File: config.mk
export PLATFORM = ihp-sg13g2
export DESIGN_NAME = cordic_fixedpoint_phase_addr_decode_accum
export DESIGN_NICKNAME = d
export VERILOG_FILES = /design/src/rtl/cordic_fixedpoint_asel_pkg.sv /design/src/rtl/cordic_fixedpoint_phase_addr_decode_4to16.sv /design/src/rtl/cordic_fixedpoint_phase_addr_decode_accum.sv
export SDC_FILE = /design/constraint.sdc
export NUM_CORES = 1
export LEC_CHECK = 0
export BUFFER_PORTS_ARGS = -buffer_cell sg13g2_buf_1
export CORE_UTILIZATION = 45
export DETAILED_ROUTE_END_ITERATION = 16
export GPL_TIMING_DRIVEN = 0
export SYNTH_ARGS = -nofsm -noshare
export SYNTH_HDL_FRONTEND = slang
export SYNTH_SLANG_ARGS = --single-unit
File: constraint.sdc
create_clock -name iClk -period 2.7 [get_ports iClk]
set_input_delay 0.27 -clock iClk [delete_from_list [all_inputs] [get_ports iClk]]
set_output_delay 0.27 -clock iClk [all_outputs]
set_load 0.05 [all_outputs]
File: src/rtl/cordic_fixedpoint_asel_pkg.sv
// ----------------------------------------------------------------------------
// cordic_fixedpoint_asel_pkg
// Shared definitions for the ASEL phase-address path.
//   - ASEL_ADDR_W   : default theta address width
//   - asel_state_t  : frame FSM states (IDLE, ACCUM, DONE)
//   - atan_const()  : round(atan(2^-addr) * 2^(data_w-3)) for data_w <= 32
// ----------------------------------------------------------------------------
package cordic_fixedpoint_asel_pkg;

   localparam int ASEL_ADDR_W = 4;

   typedef enum logic [1:0] {
      ST_IDLE  = 2'd0,
      ST_ACCUM = 2'd1,
      ST_DONE  = 2'd2
   } asel_state_t;

   // The base table holds floor(atan(2^-k) * 2^24). Storing the floor rather
   // than the rounded value keeps the final rounding to 2^(data_w-3) correct
   // for entries that sit just below a half LSB (e.g. k=14 at data_w=16).
   // For k >= 8 the cubic term of atan is below one LSB at 2^24, so the floor
   // is simply 2^(24-k) - 1.
   function automatic logic [31:0] atan_const(input logic [31:0] addr,
                                              input int          data_w);
      logic [31:0] base;
      logic [31:0] res;
      case (addr)
         32'd0:   base = 32'd13176794;
         32'd1:   base = 32'd7778716;
         32'd2:   base = 32'd4110059;
         32'd3:   base = 32'd2086330;
         32'd4:   base = 32'd1047213;
         32'd5:   base = 32'd524117;
         32'd6:   base = 32'd262122;
         32'd7:   base = 32'd131069;
         default: begin
            if (addr <= 32'd24) begin
               base = (32'd1 << (32'd24 - addr)) - 32'd1;
            end else begin
               base = 32'd0;
            end
         end
      endcase
      if (data_w < 27) begin
         // round half up while rescaling from 2^24 down to 2^(data_w-3)
         res = (base + (32'd1 << (26 - data_w))) >> (27 - data_w);
      end else if (data_w == 27) begin
         res = base;
      end else begin
         res = base << (data_w - 27);
      end
      return res;
   endfunction

endpackage

File: src/rtl/cordic_fixedpoint_phase_addr_decode_4to16.sv
// ----------------------------------------------------------------------------
// cordic_fixedpoint_phase_addr_decode_4to16
// Combinational theta-address to one-hot decoder; exact inverse of the
// priority encoder on the address-selection side.
//   addr   in  ADDR_W        theta address
//   onehot out 2^ADDR_W      one-hot compare vector (bit addr set)
// ----------------------------------------------------------------------------
module cordic_fixedpoint_phase_addr_decode_4to16
   import cordic_fixedpoint_asel_pkg::*;
#(
   parameter int ADDR_W = ASEL_ADDR_W
) (
   input  logic [ADDR_W-1:0]      addr,
   output logic [(2**ADDR_W)-1:0] onehot
);

   // set exactly the bit selected by the address
   always_comb begin
      onehot       = {(2**ADDR_W){1'b0}};
      onehot[addr] = 1'b1;
   end

endmodule

File: src/rtl/cordic_fixedpoint_phase_addr_decode_accum.sv
// ----------------------------------------------------------------------------
// cordic_fixedpoint_phase_addr_decode_accum
// Consumes per-micro-rotation theta addresses plus rotation signs, regenerates
// the one-hot compare vector and accumulates signed atan(2^-addr) constants
// into the reconstructed phase of each frame.
//   iClk, iRst          clock, synchronous active-high reset
//   iStart              start (or restart) a frame
//   iAddr_valid/oAddr_ready, iTheta_addr, iSign, iLast : address beat stream
//   oOnehot             one-hot vector of the last accepted beat
//   oPhase/oPhase_valid/iPhase_ready : frame result handshake
//   oBusy               frame in progress
// ----------------------------------------------------------------------------
module cordic_fixedpoint_phase_addr_decode_accum
   import cordic_fixedpoint_asel_pkg::*;
#(
   parameter int DATA_W   = 16,
   parameter int ADDR_W   = ASEL_ADDR_W,
   parameter int MAX_ITER = 4
) (
   input  logic                     iClk,
   input  logic                     iRst,
   input  logic                     iStart,
   input  logic                     iAddr_valid,
   output logic                     oAddr_ready,
   input  logic [ADDR_W-1:0]        iTheta_addr,
   input  logic                     iSign,
   input  logic                     iLast,
   output logic [(2**ADDR_W)-1:0]   oOnehot,
   output logic [DATA_W-1:0]        oPhase,
   output logic                     oPhase_valid,
   input  logic                     iPhase_ready,
   output logic                     oBusy
);

   localparam int CNT_W = $clog2(MAX_ITER + 1);
   localparam int OH_W  = 2**ADDR_W;
   localparam logic [CNT_W-1:0] CNT_LAST = CNT_W'(MAX_ITER - 1);

   asel_state_t          state_r,  state_nxt_s;
   logic [DATA_W-1:0]    acc_r,    acc_nxt_s,    acc_base_s;
   logic [CNT_W-1:0]     cnt_r,    cnt_nxt_s,    cnt_base_s;
   logic [OH_W-1:0]      onehot_r, onehot_nxt_s, onehot_dec_s;
   logic [DATA_W-1:0]    phase_r,  phase_nxt_s;
   logic                 valid_r,  valid_nxt_s;
   logic                 beat_s;
   logic [31:0]          tab_full_s;
   logic [DATA_W-1:0]    tab_s;

   cordic_fixedpoint_phase_addr_decode_4to16 #(
      .ADDR_W (ADDR_W)
   ) u_decode (
      .addr   (iTheta_addr),
      .onehot (onehot_dec_s)
   );

   assign tab_full_s   = atan_const(32'(iTheta_addr), DATA_W);
   assign tab_s        = tab_full_s[DATA_W-1:0];
   assign beat_s       = iAddr_valid & oAddr_ready;

   assign oAddr_ready  = (state_r == ST_ACCUM);
   assign oBusy        = (state_r != ST_IDLE);
   assign oOnehot      = onehot_r;
   assign oPhase       = phase_r;
   assign oPhase_valid = valid_r;

   // frame FSM, accumulator, counter and result next-state logic
   always_comb begin
      state_nxt_s  = state_r;
      acc_nxt_s    = acc_r;
      cnt_nxt_s    = cnt_r;
      onehot_nxt_s = onehot_r;
      phase_nxt_s  = phase_r;
      valid_nxt_s  = valid_r;
      acc_base_s   = acc_r;
      cnt_base_s   = cnt_r;
      case (state_r)
         ST_IDLE: begin
            if (iStart) begin
               state_nxt_s  = ST_ACCUM;
               acc_nxt_s    = {DATA_W{1'b0}};
               cnt_nxt_s    = {CNT_W{1'b0}};
               onehot_nxt_s = {OH_W{1'b0}};
            end else begin
               state_nxt_s  = ST_IDLE;
            end
         end
         ST_ACCUM: begin
            // a restart clears the frame; a same-cycle beat becomes beat 0
            if (iStart) begin
               acc_base_s   = {DATA_W{1'b0}};
               cnt_base_s   = {CNT_W{1'b0}};
               onehot_nxt_s = {OH_W{1'b0}};
            end else begin
               acc_base_s   = acc_r;
               cnt_base_s   = cnt_r;
            end
            if (beat_s) begin
               if (iSign) begin
                  acc_nxt_s = acc_base_s - tab_s;
               end else begin
                  acc_nxt_s = acc_base_s + tab_s;
               end
               cnt_nxt_s    = cnt_base_s + CNT_W'(1);
               onehot_nxt_s = onehot_dec_s;
               if (iLast || (cnt_base_s == CNT_LAST)) begin
                  state_nxt_s = ST_DONE;
                  phase_nxt_s = acc_nxt_s;
                  valid_nxt_s = 1'b1;
               end else begin
                  state_nxt_s = ST_ACCUM;
               end
            end else begin
               acc_nxt_s = acc_base_s;
               cnt_nxt_s = cnt_base_s;
            end
         end
         ST_DONE: begin
            if (iPhase_ready) begin
               state_nxt_s = ST_IDLE;
               valid_nxt_s = 1'b0;
            end else begin
               state_nxt_s = ST_DONE;
            end
         end
         default: begin
            state_nxt_s = ST_IDLE;
            valid_nxt_s = 1'b0;
         end
      endcase
   end

   // state registers with synchronous reset
   always_ff @(posedge iClk) begin
      if (iRst) begin
         state_r  <= ST_IDLE;
         acc_r    <= {DATA_W{1'b0}};
         cnt_r    <= {CNT_W{1'b0}};
         onehot_r <= {OH_W{1'b0}};
         phase_r  <= {DATA_W{1'b0}};
         valid_r  <= 1'b0;
      end else begin
         state_r  <= state_nxt_s;
         acc_r    <= acc_nxt_s;
         cnt_r    <= cnt_nxt_s;
         onehot_r <= onehot_nxt_s;
         phase_r  <= phase_nxt_s;
         valid_r  <= valid_nxt_s;
      end
   end

endmodule
File: ihp-sg13g2_excerpts/config.mk
# Some lines of ihp-sg13g2/config.mk
# A value set with ?= is a default, which the design's own settings replace.
export DONT_USE_CELLS += \
sg13g2_lgcp_1 \
sg13g2_sighold \
sg13g2_slgcp_1 \
sg13g2_dfrbp_2
export IO_PLACER_V ?= Metal2
export IO_PLACER_H ?= Metal3
export CORE_MARGIN ?= 17.5
export PLACE_DENSITY ?= 0.65
export MIN_ROUTING_LAYER    ?= Metal2
export MAX_ROUTING_LAYER    ?= Metal5
File: ihp-sg13g2_excerpts/tech.lef
# Some lines of ihp-sg13g2/lef/sg13g2_tech.lef
LAYER Metal2
  TYPE ROUTING ;
  DIRECTION VERTICAL ;
  PITCH 0.48 ;
  WIDTH 0.20 ;
END Metal2
LAYER Metal3
  TYPE ROUTING ;
  DIRECTION HORIZONTAL ;
  PITCH 0.42 ;
  WIDTH 0.20 ;
END Metal3
LAYER Metal4
  TYPE ROUTING ;
  DIRECTION VERTICAL ;
  PITCH 0.48 ;
  WIDTH 0.20 ;
END Metal4
LAYER Metal5
  TYPE ROUTING ;
  DIRECTION HORIZONTAL ;
  PITCH 0.42 ;
  WIDTH 0.20 ;
END Metal5
# Some lines of ihp-sg13g2/lef/sg13g2_stdcell.lef
SITE CoreSite
  CLASS CORE ;
  SIZE 0.48 BY 3.78 ;
END CoreSite
File: ihp-sg13g2_excerpts/setRC.tcl
# Some lines of ihp-sg13g2/setRC.tcl
# kohm/um and pF/um, for estimates until the routed wires are extracted.
set_layer_rc -layer Metal2 -resistance 2.53519E-03 -capacitance 1.69121E-04
set_layer_rc -layer Metal3 -resistance 1.54329E-03 -capacitance 1.82832E-04
set_layer_rc -layer Metal4 -resistance 6.31424E-04 -capacitance 1.66454E-04
set_layer_rc -layer Metal5 -resistance 6.84051E-04 -capacitance 8.57431E-05
set_wire_rc -signal -resistance 2.07259E-03 -capacitance 1.73072E-04
set_wire_rc -clock -resistance 2.48603E-03 -capacitance 1.44812E-04
File: ihp-sg13g2_excerpts/cells.lib
/* Parts of the Liberty data used for synthesis and timing (excerpt, values as in the source). It
   holds, for a selection of cell families, the type with the most total area after synthesis (run
   1). Some cells of the worst setup path after synthesis (run 1) are included. Some of that path's
   arcs have their delay table, with only the index points near the path's slews and loads. Of an
   arc's conditions, only those that set its delay on the path are kept. Other cells, attributes and
   tables are omitted. */
/* ihp-sg13g2/lib/sg13g2_stdcell_typ_1p20V_25C.lib */
library (sg13g2_stdcell_typ_1p20V_25C) {
  delay_model : table_lookup;
  capacitive_load_unit (1,pf);
  leakage_power_unit : "1pW";
  time_unit : "1ns";
  voltage_unit : "1V";
  nom_temperature : 25;
  nom_voltage : 1.2;
  operating_conditions (sg13g2_stdcell_typ_1p20V_25C) {
    process : 1;
    temperature : 25;
    voltage : 1.2;
  }
  lu_table_template (TIMING_DELAY_7x7ds1) {
    variable_1 : input_net_transition;
    variable_2 : total_output_net_capacitance;
  }
  cell (sg13g2_a21o_1) {
    area : 12.7008;
    pin (X) {
      direction : "output";
      function : "((A1*A2)+B1)";
      timing () {
        related_pin : "B1";
        timing_sense : positive_unate;
        timing_type : combinational;
        when : "(A1 * !A2)";
        cell_fall (TIMING_DELAY_7x7ds1) {
          index_1 ("0.0186, 0.0966");
          index_2 ("0.001, 0.0234");
          values ( \
            "0.0901402, 0.154753", \
            "0.12255, 0.187535" \
          );
        }
      }
    }
    pin (A1) {
      direction : "input";
      capacitance : 0.00271758;
    }
    pin (A2) {
      direction : "input";
      capacitance : 0.00280734;
    }
    pin (B1) {
      direction : "input";
      capacitance : 0.00263163;
    }
  }
  cell (sg13g2_a22oi_1) {
    area : 10.8486;
    cell_leakage_power : 138.865;
    pin (Y) {
      direction : "output";
      function : "!((A1*A2)+(B1*B2))";
    }
    pin (A1) {
      direction : "input";
      capacitance : 0.00310361;
    }
    pin (A2) {
      direction : "input";
      capacitance : 0.00309569;
    }
    pin (B1) {
      direction : "input";
      capacitance : 0.00303787;
    }
    pin (B2) {
      direction : "input";
      capacitance : 0.00301539;
    }
  }
  cell (sg13g2_buf_4) {
    area : 14.5152;
    pin (X) {
      direction : "output";
      function : "A";
      timing () {
        related_pin : "A";
        timing_sense : positive_unate;
        timing_type : combinational;
        cell_fall (TIMING_DELAY_7x7ds1) {
          index_1 ("0.0186, 0.0966, 0.174");
          index_2 ("0.001, 0.0936");
          values ( \
            "0.0624446, 0.126646", \
            "0.0998451, 0.165055", \
            "0.124525, 0.191821" \
          );
        }
      }
    }
    pin (A) {
      direction : "input";
      capacitance : 0.00370215;
    }
  }
  cell (sg13g2_dfrbpq_1) {
    area : 48.9888;
    cell_leakage_power : 510.516;
    pin (Q) {
      direction : "output";
      function : "IQ";
    }
    pin (CLK) {
      direction : "input";
      capacitance : 0.00276968;
    }
    pin (D) {
      direction : "input";
      capacitance : 0.00141962;
    }
    pin (RESET_B) {
      direction : "input";
      capacitance : 0.00508666;
    }
    ff (IQ,IQN) {
      clear : "RESET_B'";
      clocked_on : "CLK";
      next_state : "D";
    }
  }
  cell (sg13g2_nand4_1) {
    area : 10.8864;
    pin (Y) {
      direction : "output";
      function : "!(A*B*C*D)";
      timing () {
        related_pin : "B";
        timing_sense : negative_unate;
        timing_type : combinational;
        cell_rise (TIMING_DELAY_7x7ds1) {
          index_1 ("0.0186, 0.0966, 0.174");
          index_2 ("0.001, 0.0234");
          values ( \
            "0.0312434, 0.0946567", \
            "0.059887, 0.138172", \
            "0.0758231, 0.173476" \
          );
        }
      }
    }
    pin (A) {
      direction : "input";
      capacitance : 0.00287103;
    }
    pin (B) {
      direction : "input";
      capacitance : 0.00301034;
    }
    pin (C) {
      direction : "input";
      capacitance : 0.00302907;
    }
    pin (D) {
      direction : "input";
      capacitance : 0.00299934;
    }
  }
  cell (sg13g2_nor2_1) {
    area : 7.2576;
    cell_leakage_power : 82.9235;
    pin (Y) {
      direction : "output";
      function : "!(A+B)";
    }
    pin (A) {
      direction : "input";
      capacitance : 0.00304068;
    }
    pin (B) {
      direction : "input";
      capacitance : 0.00291906;
    }
  }
  cell (sg13g2_nor3_1) {
    area : 9.072;
    pin (Y) {
      direction : "output";
      function : "!(A+B+C)";
      timing () {
        related_pin : "B";
        timing_sense : negative_unate;
        timing_type : combinational;
        cell_fall (TIMING_DELAY_7x7ds1) {
          index_1 ("0.0966, 0.174");
          index_2 ("0.001, 0.0234, 0.039");
          values ( \
            "0.0555303, 0.123415, 0.159222", \
            "0.071386, 0.158705, 0.200644" \
          );
        }
      }
    }
    pin (A) {
      direction : "input";
      capacitance : 0.00301098;
    }
    pin (B) {
      direction : "input";
      capacitance : 0.00302226;
    }
    pin (C) {
      direction : "input";
      capacitance : 0.00289876;
    }
  }
}
## Cells and area after synthesis (run 1), for the excerpt's cell types

Cells by type:

| cell type | count | area (sq um) |
|---|---|---|
| dfrbpq_1 | 54 | 2645.4 |
| nor2_1 | 78 | 566.1 |
| a22oi_1 | 41 | 444.8 |
| a21o_1 | 15 | 190.5 |
| nor3_1 | 21 | 190.5 |
| buf_4 | 5 | 72.6 |
| nand4_1 | 4 | 43.5 |
| types not in the excerpt (30) | 343 | 3478.2 |
| all cells | 561 | 7631.6 |

## Cell delays on the worst setup path before layout (run 1)

Ideal clock, no wire load.

| launch | value |
|---|---|
| kind | input -> register |
| arrival at the input port | 0.2700 ns |

Arc by arc:

| cell type | arc | edge in and out | input slew (ns) | fanout | load (pF) | cell delay (ns) |
|---|---|---|---|---|---|---|
| buf_16 | A to X | fall to fall | 0.0000 | 9 | 0.0317 | 0.0597 |
| and2_1 | A to X | fall to fall | 0.0213 | 1 | 0.0084 | 0.0761 |
| buf_8 | A to X | fall to fall | 0.0365 | 9 | 0.0251 | 0.0801 |
| a21o_1 | B1 to X | fall to fall | 0.0256 | 1 | 0.0029 | 0.0986 |
| a221oi_1 | B1 to Y | fall to rise | 0.0275 | 4 | 0.0137 | 0.2126 |
| xnor2_1 | B to Y | rise to rise | 0.2382 | 2 | 0.0062 | 0.1506 |
| a21oi_1 | A2 to Y | rise to fall | 0.1154 | 2 | 0.0056 | 0.0991 |
| or4_2 | A to X | fall to fall | 0.0627 | 4 | 0.0112 | 0.2699 |
| nand4_1 | B to Y | fall to rise | 0.0659 | 2 | 0.0062 | 0.0653 |
| a22oi_1 | A1 to Y | rise to fall | 0.0679 | 1 | 0.0036 | 0.0760 |
| buf_4 | A to X | fall to fall | 0.0553 | 5 | 0.0173 | 0.0914 |
| o21ai_1 | A1 to Y | fall to rise | 0.0294 | 3 | 0.0158 | 0.1750 |
| mux2_2 | S to X | rise to fall | 0.1913 | 2 | 0.0058 | 0.2263 |
| a221oi_1 | A2 to Y | fall to rise | 0.0413 | 1 | 0.0030 | 0.1454 |
| nor3_1 | B to Y | rise to fall | 0.1079 | 1 | 0.0014 | 0.0592 |

| end of the path | value |
|---|---|
| arrival | 2.1553 ns |
| data required time | 2.5744 ns |
| slack | 0.4191 ns |

==> metrics, run 1 <==
via count=between 4000 and 5000; Mean Syn Cell Area=between 10 and 15 um2; leakage power=slightly above 500 nW; Final Skew=0.00953 ns; FF-to-FF Start=acc_r[0]$_SDFFE_PP0P_; Worst Hold End=state_r[1]$_SDFFE_PP0P_; Critical Path Fanout Max=8; final slew viol count=0; GRT Residual Overflow=0; # IOs=46; layout cell share with drive strength beyond 1=0.0837; Die Area=27300 um2; Pwr Total=between 1.5 and 2 mW; most common cell after layout, fill and taps aside=buf_1; Site Rows=34; Clock transition at path regs=around 0.050 ns; minimum clock period=2.59 ns; global-route wire length before repair=a little under 30 mm; GR Util All Layers=0.0956; chip width=between 150 and 200 um; Max Root-Sink Buffers=2; Layout Cells excl Fill=just over 700; Cell Area, Synth=between 7000 and 8000 um2; Slew HR=0.831; worst path required time=around 2.8 ns; Tcrit/Tclk final=0.959; Total Nets Final=approximately 730; CTS root buf=buf_4; HPWL Detailed=about 15 mm; maxcap violations=0; number of port buffers=42; yosys warns=1; Worst-Margin Slew=approximately 0.42 ns; Pwr Density=205 nW/um2; critical path class=input pin to flop; max-fanout violation count=0; DRT antenna net count=0; run status=finished clean; DRT Pass-1 Iters=5; Num Clock Sinks=54; CTS Buf Count=9; CTS H-tree lvls=3; Metal4 wire len=1.09 mm; Fillers=1018; Worst R2R Setup Slack=0.38 ns; Register Area=around 2600 um2; tapcells inserted=0; Vias/cell=6.31; gpl congestion=0.499; Post-route DRC=0; Initial Util=0.458; CTS tree=built; final wirelength=19.0 mm; Final Hold Viols=0; vias in the first global route=about 4400; endpoints failing setup=0; worst-skew pair later-pin latency=approximately 0.24 ns; core area=between 15000 and 20000 um2; pin count of the biggest net entering global routing=9; area occupied by multi-input gates=around 4300 um2; reg2reg path depth=14; initial antenna violation count=0; Worst EP arrival=2.69 ns; ant diodes=0; wire length on Metal3=8.28 mm; Core Util, Final=0.534; max frequency=slightly below 0.4 GHz; critical path capture point type=flop; Metal2 wire length=around 9.5 mm; Post-CTS Hold Fix Bufs=0; most frequent cells in the layout=buf_1 (100), nor2_1 (77), dfrbpq_1 (54), tiehi (54), a21oi_1 (44); worst hold slack=~0.27 ns; violation count after the first detailed-route iteration=around 360; Worst Hold Launch=iPhase_ready; dominant synthesized flop cell=dfrbpq_1; worst r2r dst=acc_r[15]$_SDFFE_PP0P_; hold path depth=4; Worst IR Drop VDD=between 0.002 and 0.003 V; sequential cell area fraction in the yosys report=0.347; post-placement cell count=around 690; die height=roughly 170 um; Hold WC Path Type=input pin to flop; Layout Area Growth over Synthesis=16.5%; crit start category=input pin; routed wire length per instance=between 20 and 30 um; #FFs+latches synth=54; Syn Inst Count=~560; synth unique cells=37
## where the power goes
part / total, mW / internal [mW] / switching [mW]
Combinational: 0.400 / 0.150 / 0.250
Sequential: 1.12 / 1.11 / 0.0111
Clock: 0.304 / 0.126 / 0.178
Total: 1.82 / 1.38 / 0.439
## critical path, stage by stage
cell	delay (ns)
buf_16	0.05
buf_2	0.12
buf_4	0.12
buf_2	0.12
buf_2	0.12
buf_2	0.14
a22oi_1	0.11
a21oi_2	0.13
o21ai_1	0.11
a221oi_1	0.22
or4_2	0.18
nand4_1	0.14
a22oi_1	0.13
buf_4	0.13
nand2_1	0.06
a221oi_1	0.17
buf_2	0.13
mux2_1	0.17
a21oi_1	0.08
## per-layer routing
layer | GRT usage | up-vias | part of all wire
Metal3 | 0.147 | 175 | 0.44
Metal2 | 0.240 | 2077 | 0.50
Metal4 | 0.00506 | 9 | 0.057
Metal5 | 0.000798 | - | 0.0034
Metal1 | - | 2266 | -
## through the flow
step | setup slack (ns) | TNS [ns] | area (um2)
6_report | 0.111 | 0 | 8900
5_1_grt | -0.0113 | -0.0125 | 8900
4_1_cts | 0.0155 | 0 | 8770
3_5_place_dp | -0.439 | -3.82 | 8580
3_3_place_gp | -0.0609 | -0.130 | 8320
2_1_floorplan | 0.419 | 0 | 8020
## how the worst max path moves through the flow
stage	slack, ns	start	end	cells after the start
3_5_place_dp	-0.44	iTheta_addr[2]	acc_r[15]$_SDFFE_PP0P_	19
5_1_grt	-0.01	iTheta_addr[1]	acc_r[15]$_SDFFE_PP0P_	21
6_report	0.11	iTheta_addr[1]	acc_r[15]$_SDFFE_PP0P_	19
2_1_floorplan	0.42	iTheta_addr[1]	oPhase[14]$_SDFFE_PP0P_	15
4_1_cts	0.02	iSign	oPhase[14]$_SDFFE_PP0P_	20
3_3_place_gp	-0.06	iTheta_addr[3]	oPhase[14]$_SDFFE_PP0P_	15
## kinds of logic after synthesis
| group | after synthesis | share of synthesized area |
|---|---|---|
| AOI/OAI and AO/OA | 150 | 0.207 |
| DFF | 54 | 0.347 |
| muxes | 7 | 0.0169 |
| other | 1 | 0.000951 |
| and+or+nand+nor | 259 | 0.299 |
| buffers and inverters | 68 | 0.0877 |
| xor gates and xnor gates | 22 | 0.0418 |
## cell type report
type,count,area share
inverters,20,0.0131
plain buffers,48,0.0622
clock buffers,9,0.0147
multi-input cells,438,0.487
flip-flops and latches,54,0.297
tie cells,54,0.0441
repair buffers,92,0.0800
clock inverters,2,0.00122
## synth_stat cells (3+ instances only)
| cell | n | area share |
|---|---|---|
| or4_1 | 3 | 0.0057 |
| or2_1 | 5 | 0.0059 |
| buf_8 | 7 | 0.022 |
| nor2b_1 | 21 | 0.025 |
| a21oi_1 | 46 | 0.055 |
| or3_1 | 4 | 0.0067 |
| nand3_1 | 17 | 0.020 |
| buf_1 | 26 | 0.025 |
| xor2_1 | 6 | 0.011 |
| a22oi_1 | 41 | 0.058 |
| a21o_1 | 15 | 0.025 |
| nor3_1 | 21 | 0.025 |
| and4_1 | 5 | 0.0095 |
| mux2_1 | 6 | 0.014 |
| nand4_1 | 4 | 0.0057 |
| and3_1 | 7 | 0.012 |
| xnor2_1 | 16 | 0.030 |
| inv_1 | 18 | 0.013 |
| nand2_1 | 42 | 0.040 |
| nand3b_1 | 9 | 0.015 |
| o21ai_1 | 31 | 0.037 |
| dfrbpq_1 | 54 | 0.35 |
| a221oi_1 | 17 | 0.032 |
| and2_1 | 14 | 0.017 |
| nor2_1 | 78 | 0.074 |
| buf_2 | 9 | 0.011 |
| buf_4 | 5 | 0.0095 |
| nor4_1 | 7 | 0.010 |
| nand2b_1 | 19 | 0.023 |
## sequential cells by signal, indices dropped and copies added (netlist names)
register,flops
oOnehot,16
acc_r,16
oPhase_valid,1
cnt_r,3
state_r,2
oPhase,16
## what timing repair did
item | in CTS | in global routing
endpoints found under the hold margin | 0 | 0
resized for setup | 6 | 16
pin swaps | 3 | 10
setup endpoints to repair | 7 | 11
setup buffers | 5 | 10
Note: power is estimated with default switching activity, not from simulation.
==> inputs of run 2 (changes only) <==
Settings changed: CORE_MARGIN from default to 18.
==> run 2 against run 1 <==
  * Clock power about the same
  * First-iteration DRC count down 18%
  * Sequential power about the same
  * Sequential cell count unchanged
  * Clock skew down 0.0046 ns
  * Setup slack better by 0.052 ns
  * Worst hold slack worse by 0.0043 ns
  * Cell count down 0.42%
  * Sequential share of layout area up 0.11 points
  * Critical path depth unchanged
  * Critical path type unchanged
==> metrics, run 2 (synthesis gave the netlist of run 1 again) <==
Post-CTS Hold Fix Bufs=0; Slew HR=0.841; critical path class=input pin to flop; most frequent cells in the layout=buf_1 (95), nor2_1 (78), dfrbpq_1 (54), tiehi (54), a21oi_1 (45); DRT antenna net count=0; Die Area=27600 um2; leakage power=514 nW; CTS H-tree lvls=3; worst r2r dst=acc_r[15]$_SDFFE_PP0P_; CTS tree=built; Layout Cells excl Fill=slightly above 700; worst path required time=2.80 ns; sequential power share=0.616; clock power share=0.167; tapcells inserted=0; critical path depth=19; Sw Share=0.239; routed wire length per instance=roughly 26 um; Tcrit/Tclk final=0.940; Layout Area Growth over Synthesis=16.1%; # IOs=46; Site Rows=34; Crit path largest cell delay=around 0.21 ns; Worst Hold Launch=iPhase_ready; GR Util All Layers=0.0929; via count=approximately 4500; critical path capture point type=flop; max-fanout violation count=0; max frequency=about 0.39 GHz; Hold WC Path Type=input pin to flop; Pint=between 1 and 1.5 mW; hold path depth=4; Num Clock Sinks=54; GRT Residual Overflow=0; FF-to-FF Start=acc_r[0]$_SDFFE_PP0P_; worst hold slack=between 0.2 and 0.3 ns; Worst EP arrival=between 2 and 3 ns; initial antenna violation count=0; ant diodes=0; Clock transition at path regs=roughly 0.050 ns; vias in the first global route=approximately 4500; gpl congestion=0.488; GR Util Metal3=0.147; layout cell share with drive strength beyond 1=0.0840; run status=finished clean; reg2reg path depth=14; Total Nets Final=around 730; Slowest cell on crit path=a221oi_1; CTS root buf=buf_4; pin count of the biggest net entering global routing=9; most common cell after layout, fill and taps aside=buf_1; Initial Util=0.458; crit start category=input pin; die height=166 um; Top cell by count, worst path=buf_2; Final Skew=approximately 0.0049 ns; Max Root-Sink Buffers=2; Place WS=-0.442 ns; CTS Buf Count=9; endpoints failing setup=0; final instance area=a little under 9000 um2; Core Util, Final=0.532; CP delay by family, top=buffers and inverters; Worst Hold End=state_r[1]$_SDFFE_PP0P_; Worst R2R Setup Slack=0.39 ns; number of port buffers=42; Pwr Density=a little over 200 nW/um2; violation count after the first detailed-route iteration=around 300; Metal4 Usage GRT=0.00278; post-placement cell count=slightly below 700; fin worst setup slack=~0.16 ns; DRT Pass-1 Iters=4; Pwr Total=roughly 1.8 mW; cell breakdown of the critical path=buf_2 -> buf_8 -> buf_2 -> buf_4 -> buf_4 -> buf_2 -> buf_2 -> a21o_1 -> o21ai_1 -> a221oi_1 -> or4_2 -> nand4_1 -> a22oi_1 -> buf_4 -> nand2_1 -> a221oi_1 -> buf_2 -> mux2_1 -> a21oi_1; Post-route DRC=0; grt Metal2 use=0.233; TNS Setup=0 ns; DP Area=~8600 um2; Critical Path Fanout Max=8; Comb power frac=0.217; CP startpoint=iTheta_addr[3]; minimum clock period=roughly 2.5 ns; maxcap violations=0; NetSw=~0.43 mW; GRT busiest layer=Metal2; Vias/cell=6.35; final wirelength=18.6 mm; global-route wire length before repair=about 30 mm; chip width=roughly 170 um; Worst-Margin Slew=about 0.40 ns; core area=roughly 17000 um2; final slew viol count=0; HPWL Detailed=14.8 mm; Final Hold Viols=0; worst-skew pair later-pin latency=roughly 0.23 ns; worst path bufs/invs=9; Worst IR Drop VDD=0.00305 V
[run 2: worst max path at each step]
stage | slack [ns] | end
4_1_cts | 0.0005 | oPhase[14]$_SDFFE_PP0P_
3_3_place_gp | -0.13 | oPhase[14]$_SDFFE_PP0P_
2_1_floorplan | 0.42 | oPhase[14]$_SDFFE_PP0P_
3_5_place_dp | -0.44 | oPhase[14]$_SDFFE_PP0P_
6_report | 0.16 | acc_r[15]$_SDFFE_PP0P_
5_1_grt | -0.005 | acc_r[15]$_SDFFE_PP0P_
[run 2: area by class of cell]
type | instances | area (um2)
Clock buffer | 9 | 131
Inverter | 20 | 118
Timing Repair Buffer | 89 | 693
Tie cell | 54 | 392
Fill cell | 1016 | 7790
Multi-Input combinational cell | 438 | 4320
Buffer | 48 | 553
Sequential cell | 54 | 2650
Clock inverter | 2 | 10.9
[run 2: routing by layer]
layer / wire (um) / vias up
Metal5: 43 / -
Metal1: - / 2257
Metal2: 9170 / 2085
Metal3: 8270 / 185
Metal4: 1140 / 4
[run 2: what timing repair did]
action,in CTS,in global routing
cloned,0,0
setup endpoints to repair,8,14
gates resized for setup,6,14
pin swaps,4,7
setup buffers,6,6
[run 2: power groups by stage]
stage          logic, mW  registers (mW)  clock network (mW)
4_1_cts            0.381            1.12               0.316
3_5_place_dp       0.374            1.14                   0
2_1_floorplan      0.259            1.15                   0
6_report           0.394            1.12               0.304
5_1_grt            0.433            1.12               0.345
3_3_place_gp       0.357            1.13                   0
[run 2: worst min-delay path, stage by stage]
cell and delay [ns]:
buf_1 0.05, nor2_1 0.04, nand2_1 0.04, a21oi_1 0.05
==> inputs of run 3 (changes only) <==
Settings changed: RECOVER_POWER from default to 100.
==> run 3 against run 2 <==
  * Total power is essentially flat
  * Design area is essentially flat
  * Critical path depth is the same
  * Clock power is essentially flat
  * Global-route usage is the same
  * Die area is the same
  * Count of clock-buffer cells in the layout is the same
  * Sequential power is essentially flat
  * Cell count is the same
  * Sequential cell count is the same
  * Largest cell class unchanged
  * Largest power group unchanged
  * Highest routed layer unchanged
==> metrics, run 3 (synthesis gave the netlist of run 1 again) <==
run status=finished clean; CTS Buf Count=9; minimum clock period=approximately 2.5 ns; CTS H-tree lvls=3; Worst-Margin Slew=a little under 0.4 ns; Total Nets Final=between 700 and 800; critical path capture point type=flop; DP Area=between 8000 and 9000 um2; TNS Setup=0 ns; Vias/cell=6.33; Critical Path Fanout Max=8; Layout Area Growth over Synthesis=16.0%; Worst R2R Setup Slack=approximately 0.39 ns; Post-CTS Hold Fix Bufs=0; Max Root-Sink Buffers=2; final slew viol count=0; Num Clock Sinks=54; Hold WC Path Type=input pin to flop; # IOs=between 40 and 50; DRT antenna net count=0; layout cell share with drive strength beyond 1=0.0826; area occupied by multi-input gates=between 4000 and 5000 um2; Fillers=between 1000 and 1500; DRT Pass-1 Iters=4; Place WS=-0.442 ns; FF-to-FF Start=acc_r[0]$_SDFFE_PP0P_; ant diodes=0; max frequency=0.394 GHz; CTS tree=built; gpl congestion=just under 0.5; worst r2r dst=acc_r[15]$_SDFFE_PP0P_; core area=around 17000 um2; tapcells inserted=0; global-route wire length before repair=~30 mm; pin count of the biggest net entering global routing=9; Final Skew=approximately 0.005 ns; Worst Hold End=state_r[1]$_SDFFE_PP0P_; final wirelength=between 15 and 20 mm; die height=166 um; endpoints failing setup=0; Tcrit/Tclk final=0.941; Die Area=around 28000 um2; Worst EP arrival=about 2.6 ns; Final Hold Viols=0; HPWL Detailed=around 15 mm; Post-route DRC=0; Pwr Density=between 200 and 250 nW/um2; GRT Residual Overflow=0; hold path depth=4; max-fanout violation count=0; critical path class=input pin to flop; most frequent cells in the layout=buf_1 (95), nor2_1 (78), dfrbpq_1 (54), tiehi (54), a21oi_1 (45); chip width=~170 um; Slew HR=0.842; Site Rows=34; number of port buffers=42; violation count after the first detailed-route iteration=294; worst-skew pair later-pin latency=0.23 ns; reg2reg path depth=14; CTS root buf=buf_4; vias in the first global route=between 4000 and 5000; maxcap violations=0; GR Util All Layers=0.0929; Worst Hold Launch=iPhase_ready; crit start category=input pin; final instance area=slightly below 9000 um2; Clock transition at path regs=around 0.05 ns; routed wire length per instance=26.0 um; Worst IR Drop VDD=0.00305 V; leakage power=just over 500 nW; initial antenna violation count=0; most common cell after layout, fill and taps aside=buf_1; fin worst setup slack=between 0.15 and 0.2 ns; Register Area=roughly 2600 um2; Initial Util=0.458; worst path required time=approximately 2.8 ns; via count=approximately 4500
run 3: cell types whose count changed in the layout (fill, tap and decap cells not counted):
cell	previous run	this run
inv_4	1	0
inv_1	19	20
run 3: how the worst max path moves through the flow:
| stage | endpoint | slack, ns | startpoint |
|---|---|---|---|
| finish | acc_r[15]$_SDFFE_PP0P_ | 0.16 | iTheta_addr[3] |
| global route | acc_r[15]$_SDFFE_PP0P_ | -0.005 | iTheta_addr[3] |
| CTS | oPhase[14]$_SDFFE_PP0P_ | 0.0005 | iSign |
| detailed placement | oPhase[14]$_SDFFE_PP0P_ | -0.44 | iTheta_addr[3] |
| global placement | oPhase[14]$_SDFFE_PP0P_ | -0.13 | iTheta_addr[3] |
| floorplan | oPhase[14]$_SDFFE_PP0P_ | 0.42 | iTheta_addr[1] |
run 3: layer usage:
layer / wire length, um / global-route usage / vias to the layer above
Metal5: 43 / 0 / -
Metal2: 9150 / 0.233 / 2068
Metal1: - / - / 2258
Metal3: 8250 / 0.147 / 190
Metal4: 1150 / 0.00278 / 4
run 3: final cells by class:
cell class | instances | area share
Multi-Input combinational cell | 438 | 0.488
Sequential cell | 54 | 0.299
Timing Repair Buffer | 89 | 0.0782
Buffer | 48 | 0.0625
Tie cell | 54 | 0.0442
Clock buffer | 9 | 0.0147
Inverter | 20 | 0.0127
Clock inverter | 2 | 0.00123
run 3: stage by stage:
step,utilization,cells,power (mW),hold WS (ns)
global route,0.532,714,1.90,0.262
CTS,0.527,708,1.82,0.250
global placement,0.500,656,1.49,0.284
detailed placement,0.515,691,1.51,0.286
floorplan,-,614,1.41,0.281
finish,0.532,714,1.82,0.262
run 3: critical path, cell delays in order:
cell and delay, ns:
buf_2 0.09, buf_8 0.09, buf_2 0.12, buf_4 0.12
buf_4 0.12, buf_2 0.09, buf_2 0.13, a21o_1 0.16
o21ai_1 0.09, a221oi_1 0.22, or4_2 0.17, nand4_1 0.14
a22oi_1 0.12, buf_4 0.12, nand2_1 0.05, a221oi_1 0.17
buf_2 0.13, mux2_1 0.16, a21oi_1 0.07
run 3: power by group:
| part | total, mW | switching [mW] | internal (mW) |
|---|---|---|---|
| registers | 1.12 | 0.0109 | 1.11 |
| clock network | 0.304 | 0.178 | 0.126 |
| logic | 0.393 | 0.244 | 0.149 |
| total | 1.82 | 0.433 | 1.38 |
run 3: repair_timing:
action,4_1_cts,5_1_grt
resized for setup,6,14
endpoints found under the hold margin,0,0
setup endpoints to repair,8,14
setup buffers,6,6
cloned,0,0
pin swaps,4,7
